[src/rtl/fpu_ss_pkg.sv]
// Shared types for the FPU subsystem dependency scoreboard.
package fpu_ss_pkg;

  // Writeback channel numbering
  localparam int unsigned WB_FPU = 0;
  localparam int unsigned WB_LSU = 1;

  // Width of the core / rd fields stored per ID entry (supports up to 256 of each)
  localparam int unsigned FIELD_W = 8;

  typedef enum logic [1:0] {
    ID_FREE      = 2'd0,
    ID_PENDING   = 2'd1,
    ID_COMMITTED = 2'd2
  } id_state_e;

  typedef struct packed {
    id_state_e            state;
    logic [FIELD_W-1:0]   core;
    logic [FIELD_W-1:0]   rd;
    logic                 fp;
  } id_entry_t;

endpackage

[src/rtl/fpu_ss_pending_cnt.sv]
// One saturating pending-write counter: +1 on inc, -1 per dec bit, -1 on kill.
module fpu_ss_pending_cnt #(
  parameter int unsigned CNT_WIDTH = 2,
  parameter int unsigned NB_WB     = 2
) (
  input  logic                 clk_i,
  input  logic                 rst_ni,
  input  logic                 inc_i,
  input  logic [NB_WB-1:0]     dec_i,
  input  logic                 kill_i,
  output logic [CNT_WIDTH-1:0] cnt_o
);

  localparam int unsigned SUM_W = CNT_WIDTH + $clog2(NB_WB + 2) + 1;
  localparam logic [SUM_W-1:0] MAX_S = SUM_W'({CNT_WIDTH{1'b1}});

  logic [CNT_WIDTH-1:0] cnt_r;
  logic [CNT_WIDTH-1:0] cnt_next_s;
  logic [SUM_W-1:0]     up_s;
  logic [SUM_W-1:0]     down_s;

  // Net change of the cycle, clamped so the counter neither wraps nor underflows
  always_comb begin
    up_s   = SUM_W'(cnt_r) + SUM_W'(inc_i);
    down_s = SUM_W'(kill_i);
    for (int j = 0; j < NB_WB; j++) begin
      down_s = down_s + SUM_W'(dec_i[j]);
    end
    if (down_s > up_s) begin
      cnt_next_s = '0;
    end else if ((up_s - down_s) > MAX_S) begin
      cnt_next_s = '1;
    end else begin
      cnt_next_s = CNT_WIDTH'(up_s - down_s);
    end
  end

  // Counter register
  always_ff @(posedge clk_i or negedge rst_ni) begin
    if (!rst_ni) begin
      cnt_r <= '0;
    end else begin
      cnt_r <= cnt_next_s;
    end
  end

  assign cnt_o = cnt_r;

endmodule

[src/rtl/fpu_ss_scoreboard.sv]
// Multi-core FP register dependency tracker with per-ID commit state and
// multi-channel writeback clearing plus same-cycle forwarding.
module fpu_ss_scoreboard
  import fpu_ss_pkg::*;
#(
  parameter int unsigned NB_CORES   = 8,
  parameter int unsigned NUM_REGS   = 32,
  parameter int unsigned ID_WIDTH   = 4,
  parameter int unsigned CNT_WIDTH  = 2,
  parameter int unsigned NB_WB      = 2,
  parameter int unsigned FORWARDING = 1
) (
  input  logic                              clk_i,
  input  logic                              rst_ni,
  input  logic                              alloc_valid_i,
  output logic                              alloc_ready_o,
  input  logic [ID_WIDTH-1:0]               alloc_id_i,
  input  logic [$clog2(NB_CORES)-1:0]       alloc_core_i,
  input  logic [$clog2(NUM_REGS)-1:0]       alloc_rd_i,
  input  logic                              alloc_rd_fp_i,
  input  logic                              commit_valid_i,
  input  logic [ID_WIDTH-1:0]               commit_id_i,
  input  logic                              commit_kill_i,
  input  logic [NB_WB-1:0]                  wb_valid_i,
  input  logic [NB_WB*ID_WIDTH-1:0]         wb_id_i,
  input  logic [$clog2(NB_CORES)-1:0]       query_core_i,
  input  logic [3*$clog2(NUM_REGS)-1:0]     query_rs_i,
  input  logic [2:0]                        query_rs_used_i,
  output logic [2:0]                        dep_rs_o,
  output logic [2:0][NB_WB-1:0]             fwd_o,
  output logic [2**ID_WIDTH-1:0]            id_committed_o,
  output logic                              error_o
);

  localparam int unsigned NB_IDS = 2 ** ID_WIDTH;
  localparam int unsigned CORE_W = $clog2(NB_CORES);
  localparam int unsigned REG_W  = $clog2(NUM_REGS);
  localparam int unsigned CMP_W  = CNT_WIDTH + $clog2(NB_WB + 1) + 1;
  localparam logic [CNT_WIDTH-1:0] CNT_MAX = {CNT_WIDTH{1'b1}};

  id_entry_t            tbl_r [NB_IDS];
  logic                 error_r;
  logic [CNT_WIDTH-1:0] cnt_s [NB_CORES][NUM_REGS];

  logic [ID_WIDTH-1:0]  wb_id_s  [NB_WB];
  id_entry_t            wb_ent_s [NB_WB];
  logic [NB_WB-1:0]     wb_ok_s;
  logic [NB_WB-1:0]     wb_hit_s;
  logic                 wb_err_s;
  id_entry_t            cmt_ent_s;
  logic                 commit_ok_s;
  logic                 kill_dec_s;
  logic                 alloc_go_s;
  logic                 err_s;

  // Writeback decode: legal only on a COMMITTED entry not claimed by another channel
  always_comb begin
    logic dup;
    dup      = 1'b0;
    wb_ok_s  = '0;
    wb_hit_s = '0;
    wb_err_s = 1'b0;
    for (int j = 0; j < NB_WB; j++) begin
      wb_id_s[j]  = wb_id_i[j*ID_WIDTH +: ID_WIDTH];
      wb_ent_s[j] = tbl_r[wb_id_s[j]];
    end
    for (int j = 0; j < NB_WB; j++) begin
      dup = 1'b0;
      for (int k = 0; k < NB_WB; k++) begin
        dup = dup | ((k != j) && wb_valid_i[k] && (wb_id_s[k] == wb_id_s[j]));
      end
      wb_ok_s[j]  = wb_valid_i[j] && (wb_ent_s[j].state == ID_COMMITTED) && !dup;
      wb_hit_s[j] = wb_ok_s[j] && wb_ent_s[j].fp;
      wb_err_s    = wb_err_s | (wb_valid_i[j] & ~wb_ok_s[j]);
    end
  end

  // Commit/kill and allocation acceptance, plus protocol-violation detection
  always_comb begin
    cmt_ent_s     = tbl_r[commit_id_i];
    commit_ok_s   = commit_valid_i && (cmt_ent_s.state == ID_PENDING);
    kill_dec_s    = commit_ok_s && commit_kill_i && cmt_ent_s.fp;
    alloc_ready_o = (tbl_r[alloc_id_i].state == ID_FREE) &&
                    (!alloc_rd_fp_i || (cnt_s[alloc_core_i][alloc_rd_i] != CNT_MAX));
    alloc_go_s    = alloc_valid_i && alloc_ready_o;
    err_s         = wb_err_s || (commit_valid_i && !commit_ok_s) ||
                    (alloc_valid_i && !alloc_ready_o);
  end

  // ID table state machine and sticky error flag; illegal events leave state untouched
  always_ff @(posedge clk_i or negedge rst_ni) begin
    if (!rst_ni) begin
      for (int k = 0; k < NB_IDS; k++) begin
        tbl_r[k] <= '{state: ID_FREE, core: '0, rd: '0, fp: 1'b0};
      end
      error_r <= 1'b0;
    end else begin
      for (int j = 0; j < NB_WB; j++) begin
        if (wb_ok_s[j]) tbl_r[wb_id_s[j]].state <= ID_FREE;
      end
      if (commit_ok_s) begin
        tbl_r[commit_id_i].state <= commit_kill_i ? ID_FREE : ID_COMMITTED;
      end
      if (alloc_go_s) begin
        tbl_r[alloc_id_i] <= '{state: ID_PENDING,
                               core:  FIELD_W'(alloc_core_i),
                               rd:    FIELD_W'(alloc_rd_i),
                               fp:    alloc_rd_fp_i};
      end
      if (err_s) error_r <= 1'b1;
    end
  end

  // One pending-write counter per core and register
  for (genvar c = 0; c < NB_CORES; c++) begin : g_core
    for (genvar r = 0; r < NUM_REGS; r++) begin : g_reg
      logic             inc_s;
      logic [NB_WB-1:0] dec_s;
      logic             kill_s;

      assign inc_s  = alloc_go_s && alloc_rd_fp_i &&
                      (alloc_core_i == CORE_W'(c)) && (alloc_rd_i == REG_W'(r));
      assign kill_s = kill_dec_s && (cmt_ent_s.core == FIELD_W'(c)) &&
                      (cmt_ent_s.rd == FIELD_W'(r));
      for (genvar j = 0; j < NB_WB; j++) begin : g_dec
        assign dec_s[j] = wb_hit_s[j] && (wb_ent_s[j].core == FIELD_W'(c)) &&
                          (wb_ent_s[j].rd == FIELD_W'(r));
      end

      fpu_ss_pending_cnt #(
        .CNT_WIDTH (CNT_WIDTH),
        .NB_WB     (NB_WB)
      ) u_cnt (
        .clk_i  (clk_i),
        .rst_ni (rst_ni),
        .inc_i  (inc_s),
        .dec_i  (dec_s),
        .kill_i (kill_s),
        .cnt_o  (cnt_s[c][r])
      );
    end
  end

  // Source hazard check: forward only when exactly one channel retires the last write
  always_comb begin
    logic [REG_W-1:0]     rs;
    logic [CNT_WIDTH-1:0] cur;
    logic [NB_WB-1:0]     hit;
    logic [CMP_W-1:0]     nhit;
    rs       = '0;
    cur      = '0;
    hit      = '0;
    nhit     = '0;
    dep_rs_o = '0;
    fwd_o    = '0;
    for (int i = 0; i < 3; i++) begin
      rs   = query_rs_i[i*REG_W +: REG_W];
      cur  = cnt_s[query_core_i][rs];
      nhit = '0;
      for (int j = 0; j < NB_WB; j++) begin
        hit[j] = wb_hit_s[j] && (wb_ent_s[j].core == FIELD_W'(query_core_i)) &&
                 (wb_ent_s[j].rd == FIELD_W'(rs));
        nhit   = nhit + CMP_W'(hit[j]);
      end
      dep_rs_o[i] = query_rs_used_i[i] && (CMP_W'(cur) > nhit);
      fwd_o[i]    = ((FORWARDING != 0) && query_rs_used_i[i] &&
                     (CMP_W'(cur) == nhit) && (nhit == CMP_W'(1))) ? hit : '0;
    end
  end

  // Committed-entry status vector
  always_comb begin
    id_committed_o = '0;
    for (int k = 0; k < NB_IDS; k++) begin
      id_committed_o[k] = (tbl_r[k].state == ID_COMMITTED);
    end
  end

  assign error_o = error_r;

endmodule
[config.mk]
export PLATFORM = asap7
export DESIGN_NAME = fpu_ss_scoreboard
export DESIGN_NICKNAME = d
export VERILOG_FILES = /design/src/rtl/fpu_ss_pkg.sv /design/src/rtl/fpu_ss_pending_cnt.sv /design/src/rtl/fpu_ss_scoreboard.sv
export SDC_FILE = /design/constraint.sdc
export NUM_CORES = 2
export LEC_CHECK = 0
export ABC_AREA = 1
export BUFFER_PORTS_ARGS = -buffer_cell BUFx2_ASAP7_75t_R
export CAP_MARGIN = 20
export CORE_ASPECT_RATIO = 1.75
export CORE_UTILIZATION = 34
export CORNER = BC
export DETAILED_ROUTE_END_ITERATION = 8
export GPL_TIMING_DRIVEN = 0
export SETUP_SLACK_MARGIN = 50.0
export SLEW_MARGIN = 25
export SYNTH_ARGS = -nofsm -noshare
export SYNTH_HDL_FRONTEND = slang
export SYNTH_HIERARCHICAL = 1
export SYNTH_MINIMUM_KEEP_SIZE = 0
export SYNTH_SLANG_ARGS = --single-unit
[constraint.sdc]
# times in ps, capacitances in fF
create_clock -name clk_i -period 650 [get_ports clk_i]
set_clock_uncertainty 20 [all_clocks]
set_input_delay 130 -clock clk_i [delete_from_list [all_inputs] [get_ports clk_i]]
set_output_delay 130 -clock clk_i [all_outputs]
set_load 3 [all_outputs]
[asap7_excerpts/config.mk]
# Some lines of asap7/config.mk
# A value set with ?= is a default, which the design's own settings replace.
export DONT_USE_CELLS          = *x1p*_ASAP7* *xp*_ASAP7*
export DONT_USE_CELLS          += SDF* ICG*
export IO_PLACER_H             ?= M4
export IO_PLACER_V             ?= M5
export MIN_ROUTING_LAYER       ?= M2
export MIN_CLK_ROUTING_LAYER   ?= M4
export MAX_ROUTING_LAYER       ?= M7
[asap7_excerpts/tech.lef]
# Some lines of asap7/lef/asap7_tech_1x_201209.lef
LAYER M1
  TYPE ROUTING ;
  DIRECTION VERTICAL ;
  PITCH 0.036 ;
  WIDTH 0.018 ;
END M1
LAYER M2
  TYPE ROUTING ;
  DIRECTION HORIZONTAL ;
  WIDTH 0.018 ;
  PITCH 0.045 0.036 ;
END M2
LAYER M3
  TYPE ROUTING ;
  DIRECTION VERTICAL ;
  PITCH 0.036 ;
  WIDTH 0.018 ;
END M3
LAYER M4
  TYPE ROUTING ;
  DIRECTION HORIZONTAL ;
  PITCH 0.048 ;
  WIDTH 0.024 ;
END M4
LAYER M5
  TYPE ROUTING ;
  DIRECTION VERTICAL ;
  PITCH 0.048 ;
  WIDTH 0.024 ;
END M5
LAYER M6
  TYPE ROUTING ;
  DIRECTION HORIZONTAL ;
  PITCH 0.064 ;
  WIDTH 0.032 ;
END M6
LAYER M7
  TYPE ROUTING ;
  DIRECTION VERTICAL ;
  PITCH 0.064 ;
  WIDTH 0.032 ;
  TYPE ROUTING ;
  DIRECTION VERTICAL ;
END M7
# Some lines of asap7/lef/asap7sc7p5t_28_R_1x_220121a.lef
SITE asap7sc7p5t
  CLASS CORE ;
  SIZE 0.054 BY 0.270 ;
END asap7sc7p5t
[asap7_excerpts/setRC.tcl]
# Some lines of asap7/setRC.tcl
# kohm/um and fF/um, for estimates until the routed wires are extracted.
set_layer_rc -layer M2 -resistance 4.62311E-02 -capacitance 1.84542E-01
set_layer_rc -layer M3 -resistance 3.63251E-02 -capacitance 1.53955E-01
set_layer_rc -layer M4 -resistance 2.03083E-02 -capacitance 1.89434E-01
set_layer_rc -layer M5 -resistance 1.93005E-02 -capacitance 1.71593E-01
set_layer_rc -layer M6 -resistance 1.18619E-02 -capacitance 1.76146E-01
set_layer_rc -layer M7 -resistance 1.25311E-02 -capacitance 1.47030E-01
set_wire_rc -signal -resistance 3.23151E-02 -capacitance 1.73323E-01
set_wire_rc -clock -resistance 5.13971E-02 -capacitance 1.44549E-01
[asap7_excerpts/cells.lib]
/* Excerpt of the cell library that the flow read, with its values unchanged. It holds, for a
   selection of cell families, the type with the most instances after synthesis. It also covers part
   of the worst setup path after synthesis. Some of that path's arcs have their delay table, with
   only the index points near the path's slews and loads. The other tables are samples, cut to their
   first index points. All files have the units and conditions of the first. Everything else is left
   out. */
/* asap7/lib/NLDM/asap7sc7p5t_AO_RVT_FF_nldm_211120.lib.gz */
library (asap7sc7p5t_AO_RVT_FF_nldm_211120) {
  delay_model : table_lookup;
  capacitive_load_unit (1,ff);
  leakage_power_unit : "1pW";
  time_unit : "1ps";
  voltage_unit : "1V";
  nom_temperature : 0;
  nom_voltage : 0.77;
  operating_conditions (PVT_0P77V_0C) {
    process : 1;
    temperature : 0;
    voltage : 0.77;
  }
  cell (AOI21x1_ASAP7_75t_R) {
    area : 0.11664;
    leakage_power () {
      value : 80.7926;
    }
    pin (Y) {
      direction : output;
      function : "(!A1 * !B) + (!A2 * !B)";
      max_capacitance : 23.04;
    }
    pin (A1) {
      direction : input;
      capacitance : 1.23979;
    }
    pin (A2) {
      direction : input;
      capacitance : 1.08977;
    }
    pin (B) {
      direction : input;
      capacitance : 1.24162;
    }
  }
}
/* asap7/lib/NLDM/asap7sc7p5t_INVBUF_RVT_FF_nldm_220122.lib.gz */
library (asap7sc7p5t_INVBUF_RVT_FF_nldm_211120) {
  lu_table_template (delay_template_7x7_x1) {
    variable_1 : input_net_transition;
    variable_2 : total_output_net_capacitance;
  }
  cell (BUFx2_ASAP7_75t_R) {
    area : 0.0729;
    pin (Y) {
      direction : output;
      function : "A";
      max_capacitance : 92.16;
      timing () {
        related_pin : "A";
        timing_sense : positive_unate;
        timing_type : combinational;
        cell_rise (delay_template_7x7_x1) {
          index_1 ("5, 10, 20, 40, 80");
          index_2 ("5.76, 11.52, 23.04");
          values ( \
            "19.2469, 27.0069, 42.2618", \
            "20.7855, 28.5441, 43.7948", \
            "23.4934, 31.2509, 46.5124", \
            "27.2907, 35.1222, 50.3904", \
            "32.3042, 40.0777, 55.4388" \
          );
        }
      }
    }
    pin (A) {
      direction : input;
      capacitance : 0.577042;
    }
  }
  cell (INVx1_ASAP7_75t_R) {
    area : 0.04374;
    leakage_power () {
      value : 32.6162;
    }
    pin (Y) {
      direction : output;
      function : "!A";
      max_capacitance : 46.08;
      timing () {
        related_pin : "A";
        timing_sense : negative_unate;
        timing_type : combinational;
        cell_fall (delay_template_7x7_x1) {
          index_1 ("20, 40");
          index_2 ("1.44, 2.88");
          values ( \
            "10.1602, 14.3589", \
            "13.0167, 18.6943" \
          );
        }
      }
    }
    pin (A) {
      direction : input;
      capacitance : 0.683716;
    }
  }
}
/* asap7/lib/NLDM/asap7sc7p5t_OA_RVT_FF_nldm_211120.lib.gz */
library (asap7sc7p5t_OA_RVT_FF_nldm_211120) {
  power_lut_template (power_template_7x7_x1) {
    variable_1 : input_transition_time;
    variable_2 : total_output_net_capacitance;
  }
  cell (OAI21x1_ASAP7_75t_R) {
    area : 0.11664;
    leakage_power () {
      value : 91.5746;
    }
    pin (Y) {
      direction : output;
      function : "(!A1 * !A2) + (!B)";
      max_capacitance : 46.08;
      internal_power () {
        related_pin : "B";
        when : "(!A1 * A2)";
        rise_power (power_template_7x7_x1) {
          index_1 ("5, 10, 20");
          index_2 ("0.72, 1.44, 2.88");
          values ( \
            "0.448331, 0.457, 0.469057", \
            "0.437945, 0.443176, 0.454229", \
            "0.438069, 0.442039, 0.446175" \
          );
        }
      }
    }
    pin (A1) {
      direction : input;
      capacitance : 1.23921;
    }
    pin (A2) {
      direction : input;
      capacitance : 1.07892;
    }
    pin (B) {
      direction : input;
      capacitance : 1.37889;
    }
  }
}
/* asap7/lib/NLDM/asap7sc7p5t_SIMPLE_RVT_FF_nldm_211120.lib.gz */
library (asap7sc7p5t_SIMPLE_RVT_FF_nldm_250407) {
  lu_table_template (delay_template_7x7) {
    variable_1 : input_net_transition;
    variable_2 : total_output_net_capacitance;
  }
  cell (NAND2x1_ASAP7_75t_R) {
    area : 0.08748;
    cell_leakage_power : 73.0228;
    leakage_power () {
      value : 73.0228;
    }
    pin (Y) {
      direction : output;
      function : "(!A) + (!B)";
      max_capacitance : 46.08;
    }
    pin (A) {
      direction : input;
      capacitance : 1.07898;
    }
    pin (B) {
      direction : input;
      capacitance : 1.08055;
    }
  }
  cell (NOR2x1_ASAP7_75t_R) {
    area : 0.08748;
    cell_leakage_power : 45.8729;
    leakage_power () {
      value : 45.8729;
    }
    pin (Y) {
      direction : output;
      function : "(!A * !B)";
      max_capacitance : 46.08;
      timing () {
        related_pin : "B";
        timing_sense : negative_unate;
        timing_type : combinational;
        cell_fall (delay_template_7x7) {
          index_1 ("10, 20, 40");
          index_2 ("0.72, 1.44, 2.88, 5.76, 11.52, 23.04");
          values ( \
            "7.09374, 9.07232, 12.5792, 19.3799, 32.7821, 59.4597", \
            "8.81029, 11.4265, 15.6103, 22.5113, 35.9617, 62.696", \
            "11.1162, 14.5169, 20.0074, 28.5541, 42.3803, 69.1332" \
          );
        }
      }
    }
    pin (A) {
      direction : input;
      capacitance : 1.08944;
    }
    pin (B) {
      direction : input;
      capacitance : 1.10419;
    }
  }
  cell (OR4x1_ASAP7_75t_R) {
    area : 0.10206;
    pin (Y) {
      direction : output;
      function : "(A) + (B) + (C) + (D)";
      max_capacitance : 46.08;
      timing () {
        related_pin : "C";
        timing_sense : positive_unate;
        timing_type : combinational;
        cell_fall (delay_template_7x7) {
          index_1 ("10, 20");
          index_2 ("0.72, 1.44");
          values ( \
            "25.9044, 28.7735", \
            "27.6714, 30.5369" \
          );
        }
      }
    }
    pin (A) {
      direction : input;
      capacitance : 0.65693;
    }
    pin (B) {
      direction : input;
      capacitance : 0.613645;
    }
    pin (C) {
      direction : input;
      capacitance : 0.612334;
    }
    pin (D) {
      direction : input;
      capacitance : 0.630443;
    }
  }
}
# == The excerpt's cells in the synthesized netlist ==
# synth_cells_by_type
cell_type,n,area_um2
INVx1,1367,59.793
NOR2x1,1305,114.161
OAI21x1,1105,128.887
NAND2x1,994,86.955
AOI21x1,918,107.076
BUFx2,422,30.764
OR4x1,65,6.634
types not in the excerpt (42),5333,896.860
all cells,11509,1431.129

# == Slew, load and delay along the worst setup path after synthesis ==
# Ideal clock, no wire load.
# synth_path_start
path_kind,input-to-output
port_arrival_ps,130.0
# synth_path_arcs
cell_type,pins,edges,input_transition_ps,output_load_fF,arc_delay_ps,out_arrival_ps
BUFx2,A to Y,rise to rise,0.0,6.01,18.0,148.0
INVx1,A to Y,rise to fall,20.7,2.18,12.5,160.5
NAND2x1,B to Y,fall to rise,15.4,8.42,30.5,191.0
BUFx2,A to Y,rise to rise,55.6,8.83,33.4,224.4
NOR2x1,B to Y,rise to fall,29.8,0.61,9.5,233.9
OR4x1,C to Y,fall to fall,10.8,1.08,27.5,261.4
NAND2x1,B to Y,fall to rise,11.8,1.10,9.4,270.8
NOR2x1,B to Y,rise to fall,12.8,6.95,23.0,293.8
XOR2x2,A to Y,fall to rise,38.7,2.11,32.3,326.2
NOR2x1,A to Y,rise to fall,11.4,1.42,10.6,336.8
NAND3x1,A to Y,fall to rise,12.3,1.10,10.5,347.3
NOR2x1,B to Y,rise to fall,17.4,2.58,14.0,361.3
XOR2x2,A to Y,fall to rise,20.3,1.08,26.9,388.2
NAND2x1,B to Y,rise to fall,8.1,1.09,6.7,394.9
AOI21x1,A2 to Y,fall to rise,9.4,3.00,14.5,409.4
# synth_capture
arrival_ps,409.4
t_required_ps,500.0
setup_slack_ps,90.6

==> impl_results.md <==
* Max Slew Vio Count at 0
* Maxcap violations at 0
* Worst-Margin Slew at 246.0 ps
* Min-Delay Path Depth at 1
* Total track usage at 0.1501
* Slew Limit Headroom at 0.2313
* Final WL at 57.75 mm
* Grt ovf at 0
* Synth Instances at 11509
* Drt drc at 0
* Ports at 80
* Post-synthesis simple-gate area fraction at 0.3498
* Pwr/cell area at 3866 mW/mm²
* Fmax at 1630 MHz
* Vias at 109105
* DP Wirelength at 46.36 mm
* Final #Nets at 12428
* Port bufs at 47
* Worst EP arrival at 662 ps
* Router iterations before antenna repair at 4
* Synth cell types at 49
* Hold Fails Final Rpt at 0
* Layout cell share with drive strength beyond 1 at 0.2561
* Lkg Pwr at 919.0 nW
* CTS Buf Count at 40
* CTS tree: built
* Antenna-violating nets left at 0
* Cell row count at 317
* Bufs on Longest Clock Path at 3
* HP Class: reg2reg
* Sequential area share after synthesis at 0.1825
* Synth Cell Area at 0.001431 mm²
* Full die area at 0.004483 mm²
* Tot Pwr at 0.005872 W
* Clk Latency, worst-skew pair at 93 ps
* Setup-failing EPs final at 0
* Post-synthesis xor/xnor area fraction at 0.06786
* Ys Warns at 288
* #FFs+latches synth at 689
* Largest net degree at the start of global routing at 88
* Vias per cell at 8.430
* Period utilisation layout at 0.9440
* Post-synth top flop: DFFASRHQNx1
* Diodes inserted at 0
* Synthesized-area fraction occupied by adder cells at 0.03651
* Die width at 51.04 µm
* Ys async rst share at 1.000
* Hold slack at 21.49 ps
* Crit-path max FO at 10
* Root buffer cell: BUFx24
* Area grow syn2layout at 6.148%
* Post-Layout Inst Area at 0.001519 mm²
* Clk sinks at 689
* Core ar. at 0.004192 mm²
* Die height at 87.83 µm
* First-pass GRT wire length at 75.10 mm
* Wirelength per Cell at 4.462 µm
* DRT iter0 DRCs at 1876
* VDD IR-drop max at 0.002771 V
* RSZ-0062 raised after global routing: true
* Status: finished clean
* Initial Util at 0.3414
* Worst-path clk slew at 15 ps
* Number of global-route vias before repair at 94836
* Complex-gate fraction of the synthesized area at 0.2525
* Syn avg cell area at 0.1243 µm²
* Placed inst area at 0.001480 mm²
* Critical path class: in2reg
* Crit start category: input pin
* Max H-tree Level at 2
* CP Capture Type: flop
* Required time worst endpoint at 699 ps
* Fin crit period at 613.6 ps
* Reg2Reg Depth at 21
* GP Congestion at 0.8066
* Main combinational cell family by area after synthesis: simple AND/OR/NAND/NOR gates
cells in the final DEF (no fill, tap or decap), drive strengths merged:
cell type | Yosys | final
INV | 1882 | 1898
NOR2 | 1821 | 1821
OAI21 | 1105 | 1105
NAND2 | 996 | 996
AOI21 | 918 | 918
BUF | 561 | 752
OA21 | 715 | 715
DFFASRHQN | 689 | 689
TIEHI | 257 | 689
NOR3 | 524 | 524
NAND3 | 461 | 461
XOR2 | 299 | 299
XNOR2 | 260 | 260
FA | 256 | 256
AND2 | 159 | 159
AO21 | 135 | 135
AOI22 | 101 | 101
AO22 | 92 | 92
AND3 | 79 | 79
OR4 | 65 | 65
AO221 | 22 | 22
OAI22 | 19 | 19
AOI211 | 15 | 15
AND4 | 15 | 15
AO32 | 13 | 13
OA211 | 12 | 12
AND5 | 10 | 10
AOI221 | 10 | 10
OR2 | 7 | 7
OR3 | 5 | 5
OR5 | 4 | 4
OA22 | 2 | 2
CKINVDC | 0 | 2
worst max-delay path, stage by stage:
cell and delay (ps):
BUFx2 16, INVx1 35, BUFx2 57, NAND3x1 33, NAND2x1 19, NAND2x1 16
OAI21x1 12, NAND2x1 18, OAI21x1 10, NAND2x1 12, NAND2x1 12, AND4x1 14
BUFx3 28, NAND3x2 37, BUFx3 34, NOR2x2 36, XOR2x1 30, NAND2x1 17
AOI21x1 15, NOR2x2 8
power breakdown:
part	internal (W)	switching, W
clock	0.000959	0.000691
combinational	0.000806	0.00170
sequential	0.00149	0.000231
cell type report:
type | instances | area [µm²]
Clock inverter | 18 | 2.231
Tap cell | 793 | 23.12
Fill cell | 20720 | 2673
Multi-Input combinational cell | 8120 | 1017
Timing Repair Buffer | 136 | 14.74
Inverter | 1882 | 101.6
Sequential cell | 689 | 261.2
Clock buffer | 55 | 20.31
Buffer | 561 | 48.93
Tie cell | 689 | 30.14
synthesized netlist by cell type (all sizes together), types with 65 or more instances:
master,number,area [µm²]
NAND2,996,87.25
BUF,561,46.25
AOI22,101,14.73
NOR2,1821,189.4
OAI21,1105,128.9
AO21,135,11.81
AOI21,918,107.1
NOR3,524,84.56
TIEHI,257,11.24
INV,1882,101.1
FA,256,52.25
DFFASRHQN,689,261.2
AO22,92,12.07
AND3,79,6.911
XOR2,299,51.69
OR4,65,6.634
NAND3,461,107.7
OA21,715,72.97
AND2,159,13.97
XNOR2,260,45.43
cells by family (layout without fill, tap and decap cells):
logic type	count (synthesis)	in the layout
compound gates	3159	3159
xor+xnor	559	559
fa+ha+maj	256	256
buf+inv	2443	2652
flops	689	689
other cells	257	689
simple gates	4146	4146
registers in the layout, summed over array words and instances (netlist names):
signal and flops:
error_o 1, g_core.g.u_cnt/cnt_o 512, tbl_r 176
through the flow:
stage / cells / setup TNS [ps] / util / setup slack (ps)
CTS: 12889 / 0 / 0.3600 / 47.11
global route: 12943 / 0 / 0.3624 / 47.89
floorplan: 11941 / 0 / - / 90.58
detailed placement: 12791 / -15094 / 0.3530 / -64.97
global placement: 12781 / -459192 / 0.3522 / -921.2
finish: 12943 / 0 / 0.3624 / 36.43
worst paths after layout:
| path | startpoint | to | slack, ps |
|---|---|---|---|
| worst max-delay path | alloc_core_i[2] | g_core[1].g_reg[7].u_cnt/cnt_o[0]$_DFF_PN0_ | 36 |
| worst min-delay path | tbl_r[38]$_DFFE_PN0P_ | tbl_r[38]$_DFFE_PN0P_ | 21 |
| worst max register to register | g_core[2].g_reg[12].u_cnt/cnt_o[0]$_DFF_PN0_ | g_core[1].g_reg[7].u_cnt/cnt_o[0]$_DFF_PN0_ | 100 |
| worst min register to register | tbl_r[38]$_DFFE_PN0P_ | tbl_r[38]$_DFFE_PN0P_ | 21 |
| max in group asynchronous | rst_ni | g_core[2].g_reg[26].u_cnt/cnt_o[0]$_DFF_PN0_ | 135 |
| min in group asynchronous | rst_ni | g_core[7].g_reg[11].u_cnt/cnt_o[1]$_DFF_PN0_ | 59 |
routing by layer:
metal | GRT usage | wire length (µm) | vias up
M7 | 0.001640 | 156 | -
M6 | 0.00005525 | 86 | 16
M5 | 0.1135 | 7332 | 62
M4 | 0.04491 | 5639 | 2201
M3 | 0.3308 | 29810 | 8439
M2 | 0.2424 | 14730 | 62919
M1 | - | - | 35468
repair_timing:
item,4_1_cts,5_1_grt
pin swaps,25,40
setup buffers,24,52
hold buffers,0,0
cloned,1,0
endpoints found under the setup margin,18,318
gates resized for setup,135,107
(Power assumes the default switching activity.)
